<file path="src/rtl/elevator_pkg.sv">
// Shared types and constants for the three-floor elevator controller.
// Optional feature macro: ELEVATOR_REQ_LATCH_EN (sticky floor-call latching).
package elevator_pkg;

  localparam int DEF_NUM_FLOORS  = 3;
  localparam int DEF_DOOR_CYCLES = 2;
  localparam int FLOOR_W         = 2;

  typedef enum logic [1:0] {
    IDLE = 2'd0,
    MOVE = 2'd1,
    DOOR = 2'd2
  } state_t;

endpackage

</file>
<file path="src/rtl/elevator_req_tracker.sv">
// Floor-call tracker: forms the effective call set and reports calls at,
// above and below a probe floor. With ELEVATOR_REQ_LATCH_EN defined, calls
// are held in a sticky pending register until the car serves them;
// otherwise the call set is simply the live request level.
module elevator_req_tracker
  import elevator_pkg::*;
(
`ifdef ELEVATOR_REQ_LATCH_EN
  input  logic               clk,
  input  logic               reset,
`endif
  input  logic [2:0]         req,
  input  logic [FLOOR_W-1:0] floor,
  output logic               call_here,
  output logic               call_above,
  output logic               call_below
);

  logic [2:0] pend_eff;

`ifdef ELEVATOR_REQ_LATCH_EN
  logic [2:0] pending;
  logic [2:0] served;

  assign pend_eff = pending | req;

  // The floor being served is dropped, even if requested again this cycle
  always_comb begin
    served = '0;
    for (int i = 0; i < 3; i++) begin
      served[i] = call_here && (floor == FLOOR_W'(i));
    end
  end

  // Sticky call register
  always_ff @(posedge clk) begin
    if (reset) begin
      pending <= '0;
    end else begin
      pending <= pend_eff & ~served;
    end
  end
`else
  assign pend_eff = req;
`endif

  // Classify the call set relative to the probe floor
  always_comb begin
    call_here  = 1'b0;
    call_above = 1'b0;
    call_below = 1'b0;
    for (int i = 0; i < 3; i++) begin
      if (FLOOR_W'(i) == floor) call_here  = call_here  | pend_eff[i];
      if (FLOOR_W'(i) >  floor) call_above = call_above | pend_eff[i];
      if (FLOOR_W'(i) <  floor) call_below = call_below | pend_eff[i];
    end
  end

endmodule

</file>
<file path="src/rtl/elevator_controller.sv">
// Three-floor elevator car controller with SCAN scheduling.
// The car steps one floor per clock toward pending calls, keeps its sweep
// direction while calls remain ahead, and holds the door open for
// DOOR_CYCLES clocks at each served floor.
// Optional feature macro: ELEVATOR_REQ_LATCH_EN (sticky floor-call latching).
module elevator_controller
  import elevator_pkg::*;
#(
  parameter int NUM_FLOORS  = DEF_NUM_FLOORS,
  parameter int DOOR_CYCLES = DEF_DOOR_CYCLES
) (
  input  logic       clk,
  input  logic       reset,
  input  logic [2:0] req,
  output logic [1:0] current_floor,
  output logic       direction,
  output logic       door
);

  localparam int                   DWELL_W    = (DOOR_CYCLES > 1) ? $clog2(DOOR_CYCLES) : 1;
  localparam logic [DWELL_W-1:0]   DWELL_LOAD = DWELL_W'(DOOR_CYCLES - 1);
  localparam logic [FLOOR_W-1:0]   TOP_FLOOR  = FLOOR_W'(NUM_FLOORS - 1);

  state_t               state;
  logic [DWELL_W-1:0]   dwell;
  logic                 step_up;
  logic                 sweep_dir;
  logic [FLOOR_W-1:0]   next_floor;
  logic [FLOOR_W-1:0]   probe_floor;
  logic                 call_here;
  logic                 call_above;
  logic                 call_below;

  // Step direction clamped at the shaft ends, the floor the car would reach,
  // and the floor whose calls matter this cycle (arrival floor when moving)
  always_comb begin
    step_up = direction;
    if (current_floor == '0) begin
      step_up = 1'b1;
    end else if (current_floor == TOP_FLOOR) begin
      step_up = 1'b0;
    end
    next_floor  = step_up ? current_floor + FLOOR_W'(1) : current_floor - FLOOR_W'(1);
    probe_floor = (state == MOVE) ? next_floor : current_floor;
    // keep sweeping while calls lie ahead, otherwise turn toward the rest
    sweep_dir   = step_up ? call_above : ~call_below;
  end

  elevator_req_tracker u_req_tracker (
`ifdef ELEVATOR_REQ_LATCH_EN
    .clk        (clk),
    .reset      (reset),
`endif
    .req        (req),
    .floor      (probe_floor),
    .call_here  (call_here),
    .call_above (call_above),
    .call_below (call_below)
  );

  // Car FSM with position, direction, door and dwell registers
  always_ff @(posedge clk) begin
    if (reset) begin
      state         <= IDLE;
      current_floor <= '0;
      direction     <= 1'b0;
      door          <= 1'b0;
      dwell         <= '0;
    end else begin
      case (state)
        IDLE: begin
          if (call_here) begin
            state <= DOOR;
            door  <= 1'b1;
            dwell <= DWELL_LOAD;
          end else if (call_above || call_below) begin
            state     <= MOVE;
            direction <= sweep_dir;
          end
        end
        MOVE: begin
          current_floor <= next_floor;
          if (call_here) begin
            state <= DOOR;
            door  <= 1'b1;
            dwell <= DWELL_LOAD;
          end else if (!call_above && !call_below) begin
            state <= IDLE;
          end else begin
            direction <= sweep_dir;
          end
        end
        DOOR: begin
          if (call_here) begin
            dwell <= DWELL_LOAD;
          end else if (dwell == '0) begin
            state <= IDLE;
            door  <= 1'b0;
          end else begin
            dwell <= dwell - DWELL_W'(1);
          end
        end
        default: begin
          state <= IDLE;
          door  <= 1'b0;
        end
      endcase
    end
  end

endmodule

</file>
<file path="config.mk">
export PLATFORM = ihp-sg13g2
export DESIGN_NAME = elevator_controller
export DESIGN_NICKNAME = d
export VERILOG_FILES = /design/src/rtl/elevator_pkg.sv /design/src/rtl/elevator_req_tracker.sv /design/src/rtl/elevator_controller.sv
export SDC_FILE = /design/constraint.sdc
export NUM_CORES = 1
export LEC_CHECK = 0
export ABC_CLOCK_PERIOD_IN_PS = 3400
export BUFFER_PORTS_ARGS = -buffer_cell sg13g2_buf_2
export CORE_AREA = 30 30 93 96
export CTS_CLUSTER_SIZE = 6
export DETAILED_ROUTE_END_ITERATION = 10
export DIE_AREA = 0 0 123 126
export PLACE_DENSITY = 0.49
export SLEW_MARGIN = 20
export SYNTH_ARGS = -nofsm -noshare
export SYNTH_HDL_FRONTEND = slang
export SYNTH_SLANG_ARGS = --single-unit
export TNS_END_PERCENT = 50
</file>
<file path="constraint.sdc">
create_clock -name clk -period 3.4 [get_ports clk]
set_input_delay 0.51 -clock clk [delete_from_list [all_inputs] [get_ports clk]]
set_output_delay 0.51 -clock clk [all_outputs]
set_load 0.01 [all_outputs]
</file>
### Word level (Yosys, flattened, before mapping)

Index checks and enable logic that the tools add are counted.

* reductions and logical operators: 14
* $add $sub $neg: 3
* magnitude comparators: 5
* mux-type cells: 32
* eq/ne operators: 14
* bitwise operators: 6

Operator list (number)
* $mux W1: 20
* $mux W2: 8
* $ne A2 B2 Y1 const B: 6
* $logic_not A2 Y1: 3
* $pmux W1 S2: 3
* $pmux W2 S3: 1
* $or A1 B1 Y1: 5
* $reduce_and A5 Y1: 1
* $eq A2 B2 Y1 const B: 2
* $lt A1 B2 Y1 const A: 2
* $reduce_and A4 Y1: 1
* $reduce_bool A2 Y1: 2
* $ne A3 B2 Y1 const B: 1
* $ne A3 B3 Y1 const B: 1
* $reduce_and A3 Y1: 1
* $add A2 B1 Y2 const B: 1
* $eq A1 B2 Y1 const A: 1
* $eq A2 B1 Y1 const B: 1
* $eq A2 B2 Y1 const A: 1
* $gt A1 B2 Y1 const A: 1
* $gt A2 B2 Y1 const A: 1
* $logic_not A1 Y1: 2
* $lt A2 B2 Y1 const A: 1
* $ne A2 B1 Y1 const B: 1
* 7 further kinds: 7

* logic and storage cells: 79
* register bits after elaboration: 7
* input bits: 5
* output and inout port bits: 4

### Logic depth before layout (Yosys ltp)

Gate-level depths: netlist of the first run.

* word-level depth: 16
* mapped depth: 7
* mapped depth without buffers: 6

### Modules after synthesis

From an unflattened synthesis of the first run, not the netlist that was laid out.

* cells, all modules: 48
* area total of the unflattened synthesis: 718.5 um^2

Modules (own cells, without submodules)
* elevator_controller: area each 616.9 um^2, times used 1, cells an instance 38, sequential area each 342.9 um^2
* elevator_req_tracker: area each 101.6 um^2, times used 1, cells an instance 10, sequential area each 0.0 um^2

### Least setup slack after synthesis of the first run

No wires, ideal clock.

* path kind: in2reg
* from: input req[0]
* to: register direction
* setup time: 0.123 ns
* buffers on the path: 0
* path slack: 2.133 ns
* cell stages on the path: 5
* required time: 3.277 ns
* data arrival time: 1.144 ns
* cell sequence: a21o_1 a221oi_1 nor3_1 or4_2 a21oi_1

* word-level cells in the longest chain between the ends: 10
* elaborated cells between the ends (all ways): 25
* those cells by class: eq/ne (4); mux (12); bitwise (5); reduce/logical (4)

Ends and longest elaborated chain
* start: declaration: line elevator_controller.sv:14 `input logic [2:0] req,`
* $mux W1: line elevator_req_tracker.sv:55 `if (FLOOR_W'(i) < floor) call_below = call_below | pend_eff[i];`
* $or A1 B1 Y1: line elevator_req_tracker.sv:55
* $mux W1: line elevator_req_tracker.sv:55
* $or A1 B1 Y1: line elevator_req_tracker.sv:55
* $mux W1: line elevator_req_tracker.sv:55
* $not A1 Y1: line elevator_controller.sv:46 `sweep_dir = step_up ? call_above : ~call_below;`
* $mux W1: line elevator_controller.sv:46
* $mux W1, on equally long branches: line elevator_controller.sv:87, elevator_controller.sv:76
* $mux W1, on equally long branches: line elevator_controller.sv:83, elevator_controller.sv:72
* $pmux W1 S2: line elevator_controller.sv:70 `case (state)`
* end signal: assignment: line elevator_controller.sv:78 `direction <= sweep_dir;`
* end signal: assignment: line elevator_controller.sv:90 `direction <= sweep_dir;`
* end: declaration: line elevator_controller.sv:16 `output logic direction,`

Several ways; a longest one is shown, not always the timed one. The select of a mux whose other input is x is not followed.
A chain may end at the register's enable or synchronous reset.

### Final worst setup path of the first run

* from: register direction
* to: register door

* word-level cells in the longest chain between the ends: 12
* elaborated cells between the ends (all ways): 15
* those cells by class: eq/ne (4); mux (7); bitwise (2); reduce/logical (2)

Ends and longest elaborated chain
* $mux W1 *: line elevator_controller.sv:40 `end else if (current_floor == TOP_FLOOR) begin`
* $mux W1 *: line elevator_controller.sv:38 `if (current_floor == '0) begin`
* $mux W2 *: line elevator_controller.sv:43 `next_floor = step_up ? current_floor + FLOOR_W'(1) : current_floor - FLOOR_W'(1);`
* $mux W2 *
* $logic_not A2 Y1: line elevator_req_tracker.sv:53 `if (FLOOR_W'(i) == floor) call_here = call_here | pend_eff[i];`
* $mux W1: line elevator_req_tracker.sv:53
* $or A1 B1 Y1: line elevator_req_tracker.sv:53
* $mux W1: line elevator_req_tracker.sv:53
* $or A1 B1 Y1: line elevator_req_tracker.sv:53
* $mux W1 *: line elevator_req_tracker.sv:53
* $ne A2 B2 Y1 (no source line) / $ne A2 B1 Y1 (equally long branches)
* $reduce_and A3 Y1 (no source line) *
* end signal: assignment: line elevator_controller.sv:67 `door <= 1'b0;`
* end signal: assignment: line elevator_controller.sv:74 `door <= 1'b1;`
* end signal: assignment: line elevator_controller.sv:85 `door <= 1'b1;`
* end: declaration: line elevator_controller.sv:17 `output logic door`

Mark *: on every way between the ends. The rest lies on a longest branch, timed or not.

==> results of run 1 <==
## area by class of cell
type                    count  area (um^2)  area share [%]
multi-input cells          47        469.9           46.17
flip-flops and latches      7        342.9           33.69
repair buffers             11        94.35           9.269
tie cells                   7        50.80           4.991
clock buffers               3        27.22           2.674
inverters                   5        27.22           2.674
clock inverters             1        5.443          0.5348
## cell families after synthesis
logic type / Yosys count / synth area share [%]
simple gates: 28 / 30.83
xor+xnor: 2 / 3.333
flops: 7 / 39.38
buf+inv: 6 / 5.833
mux: 1 / 2.083
compound gates: 16 / 17.71
other cells: 1 / 0.8333
## flip-flops by register name, summed over array words and instances (netlist names)
register	cells
current_floor	2
direction	1
door	1
dwell	1
state	2
## where the power goes
| group | internal, mW | switching [mW] |
|---|---|---|
| Clock | 0.0183 | 0.0199 |
| Combinational | 0.0334 | 0.0389 |
| Sequential | 0.134 | 0.00777 |
## layout by cell type (no fill, tap or decap)
cell	Yosys	routed
sg13g2_nand3b_1	2	2
sg13g2_dfrbpq_1	7	7
sg13g2_or3_2	1	1
sg13g2_nor4_1	2	2
sg13g2_nand2_1	4	4
sg13g2_nand3_1	1	1
sg13g2_a21o_1	1	1
sg13g2_buf_1	0	3
sg13g2_xnor2_1	1	1
sg13g2_inv_1	5	6
sg13g2_nor2b_1	3	3
sg13g2_xor2_1	1	1
sg13g2_tiehi	1	7
sg13g2_nor2_1	4	4
sg13g2_and2_1	2	2
sg13g2_buf_2	0	11
sg13g2_mux2_1	1	1
sg13g2_nor3_1	5	5
sg13g2_a21oi_1	8	8
sg13g2_o21ai_1	6	6
sg13g2_a221oi_1	1	1
sg13g2_nand2b_2	1	1
sg13g2_or4_2	1	1
sg13g2_nand2b_1	2	2
## critical path, stage by stage (launching register included)
cell and delay, ps:
sg13g2_dfrbpq_1 240, sg13g2_nand3b_1 160, sg13g2_xor2_1 110, sg13g2_mux2_1 180
sg13g2_o21ai_1 320, sg13g2_a21oi_1 140, sg13g2_nor4_1 150
## how the worst max path moves through the flow
stage	start	to	slack, ps
4_1_cts	direction$_SDFFE_PP0P_	door$_SDFFE_PP0P_	1950
6_report	direction$_SDFFE_PP0P_	door$_SDFFE_PP0P_	1960
3_3_place_gp	req[0]	door$_SDFFE_PP0P_	1920
3_5_place_dp	req[2]	door$_SDFFE_PP0P_	1900
2_1_floorplan	req[0]	direction$_SDFFE_PP0P_	2130
5_1_grt	direction$_SDFFE_PP0P_	door$_SDFFE_PP0P_	1840
## routing by layer
layer	vias up	global-route usage, %	share of wire, %
Metal1	251	-	-
Metal2	199	3.167	50
Metal3	2	2.769	49
Metal4	0	0	0.61
Metal5	-	0	0
==> results, run 1 <==
- The core region is 4010 um^2.
- The number of fill cells is 289.
- After clock tree synthesis, the setup repair step added 0 buffers.
- The post-detailed-route via-to-cell ratio is 5.580.
- Of the cells placed in the final design, the portion with a size suffix greater than 1 is 17.28%.
- The number of top-level pins is 9.
- The first detailed-routing pass took 2 iterations.
- In the post-synthesis netlist, the biggest area contributors are sg13g2_dfrbpq_1, sg13g2_a21oi_1, sg13g2_o21ai_1.
- The initial utilization of the core area, before any placement, comes to 21.72%.
- The share of the core filled with cells in the final layout is 25.38%.
- The largest net degree at the start of global routing is 9.
- The final non-filler cell area is 1018 um^2.
- The type of origin of the critical path is a flip-flop.
- In this run the biggest area consumer among cell types represents 39.38% of the synthesized area.
- Data on the critical path is required at its endpoint by 3410 ps.
- The number of gates resized after cts is 0.
- After detailed routing, the average wire length per cell comes to 20.12 um.
- The share of synthesized area occupied by flip-flops and latches is 39.38%.
- For the worst flop-to-flop path, the logic depth is 6.
- The number of antenna diodes in the final layout is 0.
- Setup repair after global routing left no endpoint under its margin.
- At the pin with the least slew margin, the transition time is 382.7 ps.
- The amount of wire on Metal4 after detailed routing is 10 um.
- The via count of the first global-routing pass is 426.
- The finished layout holds 81 standard cells, fillers aside.
- The number of well-tap cells placed is 0.
- Input and output buffers added on the ports amount to 8.
- The dominant cell type by area after synthesis is sg13g2_dfrbpq_1.
- After detailed routing, the number of remaining DRC violations is 0.
- The number of pins exceeding their max-slew limit in the final report is 0.
- The flow ran to the end, and the final reports show no timing, DRC or antenna violations.
- The maximum level of the CTS H-tree is 1.
- Summing internal, switching and leakage power gives 0.2526 mW.
- The worst hold path startpoint is door$_SDFFE_PP0P_.
- Max-cap violations in this run came to 0.
- The average footprint of a synthesized cell is 14.28 um^2.
- After clock tree synthesis, the clock-pin slew on the worst setup and hold paths is 50 ps.
- Routability-driven placement finished with a final weighted congestion of 0.4781.
- In this run the critical register-to-register path is launched from direction$_SDFFE_PP0P_.
- The area added between synthesis and finish is 16.88%.
- After clock tree synthesis, the flow added hold-fix buffers numbering 0.
- The Metal2 routed wirelength after detailed routing is 815 um.
- The combined global-route utilization of all metal layers is 1.475%.
- The via count is 452.
- The floorplan step set the die width to 123 um.
- On the final layout, the worst hold slack is 304.7 ps.
- The total CTS buffers is 3.
- OpenSTA, run right after detailed placement, puts the worst setup slack at 1901 ps.
- The count of yosys warnings during synthesis is 1.
- The hold-critical path endpoint is door$_SDFFE_PP0P_.
- The floorplan has 17 rows.
- The global route total overflow is 0.
- Yosys instantiated no cell more often than sg13g2_a21oi_1.
- The worst IR drop on VDD is 1.282 mV.
- The number of max-fanout violations in the final report is 0.
- For this run, the top clock speed supported by timing is 0.6926 GHz.
- Summing all placed instances gives a cell area of 985.2 um^2.
- The maximum clock path buffer count is 2.
- The first global-routing pass estimated 2.505 mm of wire.
- Of all nets on the critical path, the largest fanout is 8.
- Dividing total power by cell area gives a power density of 248.2 nW/um^2.
- The headroom to the max-slew limit is 84.74%.
- The clock arrives with 2.558 ps of skew.
- TritonCTS built the clock tree.
- In this run, synthesis produced a sequential element count of 7.
- Summing every instance area after synthesis gives 870.9 um^2.
- The routed design has 1.630 mm of wire.
- CTS placed an instance of sg13g2_buf_2 at the clock tree root.
- Synthesis handed over a netlist of 61 instances.
- The static power due to leakage is 187.4 nW.
- In this run the worst hold path is classified as flip-flop to flip-flop.
- The final worst-path cycle share is 42.47%.
- The type of destination of the critical path is a flip-flop.
- The number of nets in the finished design is 87.
- The number of cells in the design after placement is 77.
- The final number of setup-violating endpoints is 0.
- In this run the remaining antenna-violating nets after routing total 0.
- The total negative slack is 0 ps.
- The die covers 15,500 um^2.
- Wire segments on Metal3 add up to 804 um in the final route.
- The worst hold path depth is 2.
- After layout, the worst setup slack is 1956 ps.
- For the worst-skew pair, the clock arrives at the later sink with an insertion delay of 150 ps.
- The initial antenna violation count is 0.
- The count of final hold-check violations is 0.
- By count the netlist is led by sg13g2_a21oi_1, sg13g2_dfrbpq_1, sg13g2_o21ai_1, sg13g2_inv_1, sg13g2_nor3_1.
- The floorplan step set the die height to 126 um.
- The final HPWL from detailed placement is 1.316 mm.
- The worst register-to-register path ends at door$_SDFFE_PP0P_.
- The worst setup path is of the flip-flop to flip-flop kind.
- For the worst setup path, the data arrival time is 1450 ps.
- The clock period could shrink to 1444 ps.
- The number of distinct library cell variants in the gate-level netlist after synthesis is 23.
- Among all flip-flop cells after synthesis, the most frequent one is sg13g2_dfrbpq_1.
- The register-to-register path setup slack is 1960 ps.
- The initial DRC count is 4.
- The total number of clock tree sinks is 7.
(Power assumes the default switching activity.)
==> inputs of run 2 (changes only) <==
--- a/config.mk
+++ b/config.mk
@@ -5,7 +5,7 @@
 export SDC_FILE = /design/constraint.sdc
 export NUM_CORES = 1
 export LEC_CHECK = 0
-export ABC_CLOCK_PERIOD_IN_PS = 3400
+export ABC_CLOCK_PERIOD_IN_PS = 1510
 export BUFFER_PORTS_ARGS = -buffer_cell sg13g2_buf_2
 export CORE_AREA = 30 30 93 96
 export CTS_CLUSTER_SIZE = 6
==> constraint.sdc (replaced) <==
create_clock -name clk -period 1.51 [get_ports clk]
set_input_delay 0.2265 -clock clk [delete_from_list [all_inputs] [get_ports clk]]
set_output_delay 0.2265 -clock clk [all_outputs]
set_load 0.01 [all_outputs]
==> results, run 2 (synthesized netlist as in run 1, its figures left out) <==
- The run finished with clean final reports.
- The total CTS buffers is 3 (unchanged).
- The worst setup path is of the flip-flop to flip-flop kind.
- The reported max-cap violation count came to 0 (unchanged).
- The area of the die is 15,500 um^2 (unchanged).
- The area added between synthesis and finish is 19.58%.
- The number of nets in the finished design is 90 (+3.4%).
- The number of buffers added to fix hold violations after cts came to 0 (unchanged).
- The number of pins exceeding their max-slew limit in the final report is 0 (unchanged).
- The final hold slack is 242.6 ps (-62.11 ps).
- The measured slew at the worst slew-check pin is 215.7 ps (-167.0 ps).
- The final estimated routing congestion in global placement is 0.4768 (-0.27%).
- The worst setup path is captured at a flip-flop.
- The static power due to leakage is 187.0 nW (-0.21%).
- The largest net degree at the start of global routing is 8 (-1).
- The classification of the worst-slack hold path is primary input to flip-flop.
- The number of port buffers is 8 (unchanged).
- For this design, the slowest cell found on the critical path is sg13g2_dfrbpq_1.
- The final HPWL from detailed placement is 1.345 mm (+2.3%).
- The proportion of total power due to net switching is 26.35% (+0.030 points).
- The wire length of the first global-routing pass came to 2.584 mm (+3.2%).
- The post-CTS setup buffer count is 0 (unchanged).
- The delay contributed by the slowest stage of the critical path is 250 ps (-70 ps).
- The net switching power of the design is 0.1532 mW (+130%).
- The count of final hold-check violations is 0 (unchanged).
- The initial cell density of the core is 21.72% (unchanged).
- The headroom to the max-slew limit is 91.40% (+6.7 points).
- The maximum level of the CTS H-tree is 1 (unchanged).
- TritonCTS built the clock tree.
- The number of antenna diodes is 0 (unchanged).
- The cell row count came to 17 (unchanged).
- The clock-pin slew on the worst setup and hold paths was 50 ps (about the same).
- The number of well-tap cells placed is 0 (unchanged).
- Traced cell by cell, the critical path runs through nand3b_1, xor2_1, mux2_1, o21ai_1, buf_2, or4_2, a21oi_1.
- The origin of the critical flop-to-flop path is state[0]$_SDFFE_PP0P_.
- The detailed-routing iteration count for the pre-antenna-repair pass is 4 (+2).
- The amount of wire on Metal4 after detailed routing is 2 um (-80%).
- The final critical delay including setup and external delays is 1315 ps (-128.7 ps).
- The number of max-fanout violations in the final report was 0 (unchanged).
- The vertical die dimension came to 126 um (unchanged).
- The arrival time reported for the critical path endpoint came to 1340 ps (-110 ps).
- The initial antenna violation count came to 0 (unchanged).
- The top achievable clock speed is 0.7603 GHz (+9.8%).
- The Metal2 routed wirelength after detailed routing is 872 um (+7.0%).
- The sum of routed wire length over all layers is 1.695 mm (+4.0%).
- The global route total overflow was 0 (unchanged).
- The largest registers in the layout are current_floor x2, state x2.
- In the layout the commonest cells are sg13g2_buf_2, sg13g2_a21oi_1, sg13g2_dfrbpq_1, sg13g2_tiehi.
- The ratio of total power to cell area is 558.1 nW/um^2 (+120%).
- The worst IR drop on VDD is 2.209 mV (+72%).
- The internal power is 0.4279 mW (+130%).
- The tree is rooted in a sg13g2_buf_2.
- Setup repair after global routing left no endpoint under its margin.
- The maximum clock path buffer count came to 2 (unchanged).
- The number of gates resized after cts is 0 (unchanged).
- The wire length on Metal3 was 820 um (+2.0%).
- The routed wire length per instance is 20.18 um (+0.27%).
- The via count of the first global-routing pass is 462 (+8.5%).
- The critical path buffer and inverter count is 1 (+1).
- The worst register-to-register path ends at direction$_SDFFE_PP0P_.
- The logic gate share of total power was 29.2% (+0.6 points).
- The number of nets with antenna violations after routing is 0 (unchanged).
- The hold-critical path endpoint is current_floor[0]$_SDFF_PP0_.
- The number of fill cells was 288 (-0.35%).
- The initial DRC count is 5 (+1).
- The worst hold path depth is 2 (unchanged).
- The via count was 462 (+2.2%).
- The fraction of layout instances using a drive strength above 1 came to 17.86% (+0.57 points).
- The final number of setup-violating endpoints was 0 (unchanged).
- The combined global-route utilization of all metal layers was 1.553% (+0.077 points).
- The insertion delay to the later sink of the worst-skew pair is 150 ps (about the same).
- The depth of the worst register-to-register path is 7 (+1).
- The final worst clock skew is 4.995 ps (+2.437 ps).
- The number of top-level pins is 9 (unchanged).
- The post-detailed-route DRC marker count is 0 (unchanged).
- The final worst-path cycle share came to 87.10% (+45 points).
- The register-to-register path setup slack is 190 ps (-1760 ps).
- The area of the placeable core was 4010 um^2 (unchanged).
- The type of origin of the critical path is a flip-flop.
- The setup slack at placement came to 144.3 ps (-1756 ps).
- The total negative slack is 0 ps (unchanged).
- The clock group share of total power is 14.7% (-0.5 points).
- The total number of clock tree sinks is 7 (unchanged).
- In this design, the largest share of critical-path delay is due to simple AND/OR/NAND/NOR gates.
- The required time at the worst-slack endpoint is 1530 ps (-1880 ps).
- The post-detailed-route via-to-cell ratio is 5.500 (-1.4%).
- Leaving out fill and tap cells, the most frequent cell in the layout is sg13g2_buf_2.
- In this run the most critical hold path is launched from reset.
- The highest fanout seen on the critical path is 6 (-2).
- The horizontal extent of the die is 123 um (unchanged).
- The sequential cell fraction of total power is 56.2% (about the same).
- The worst-case setup margin in the final layout is 194.8 ps (-1761 ps).
[run 2: power by group through the flow]
stage          Sequential, mW  Clock, mW  Combinational, mW
3_5_place_dp            0.331          0              0.162
6_report                0.326     0.0854              0.169
4_1_cts                 0.327     0.0909              0.163
2_1_floorplan           0.333          0              0.104
5_1_grt                 0.330     0.0983              0.190
3_3_place_gp            0.331          0              0.162
[run 2: worst register-to-register path, stage delays in order, from the launching register on]
cell	delay, ps
sg13g2_dfrbpq_1	250
sg13g2_nand3b_1	150
sg13g2_xor2_1	140
sg13g2_mux2_1	160
sg13g2_o21ai_1	70
sg13g2_buf_2	110
sg13g2_or4_2	240
sg13g2_a21oi_1	70
[run 2: worst max-delay path by stage]
stage,to,depth (start not counted),from,slack (ps)
final,direction$_SDFFE_PP0P_,7,state[0]$_SDFFE_PP0P_,190
after global routing,dwell$_SDFFE_PP0P_,8,state[0]$_SDFFE_PP0P_,90
after CTS,door$_SDFFE_PP0P_,6,state[0]$_SDFFE_PP0P_,110
after detailed placement,dwell$_SDFFE_PP0P_,7,state[0]$_SDFFE_PP0P_,140
after global placement,door$_SDFFE_PP0P_,6,state[0]$_SDFFE_PP0P_,190
after floorplan,door$_SDFFE_PP0P_,6,direction$_SDFFE_PP0P_,290
[run 2: metrics by stage]
step / power [mW] / area [um^2] / instances / utilization (%)
6_report: 0.5813 / 1041 / 84 / 25.97
5_1_grt: 0.6189 / 1041 / 84 / 25.97
4_1_cts: 0.5812 / 1025 / 82 / 25.57
3_5_place_dp: 0.4931 / 992.5 / 78 / 24.75
3_3_place_gp: 0.4923 / 992.5 / 78 / 24.75
2_1_floorplan: 0.4365 / 914.5 / 67 / -
[run 2: area by class of cell]
type                            count  area (um^2)  area share (%)
Timing Repair Buffer               14        117.9           11.32
Clock buffer                        3        27.22           2.613
Inverter                            5        27.22           2.613
Sequential cell                     7        342.9           32.93
Clock inverter                      1        5.443          0.5226
Multi-Input combinational cell     47        469.9           45.12
Tie cell                            7        50.80           4.878
[run 2: metal layers]
layer / vias to the layer above / share of wire, % / global-route usage (%)
Metal3: 2 / 48 / 2.814
Metal4: 0 / 0.12 / 0
Metal2: 204 / 51 / 3.466
Metal1: 256 / - / -
Metal5: - / 0 / 0
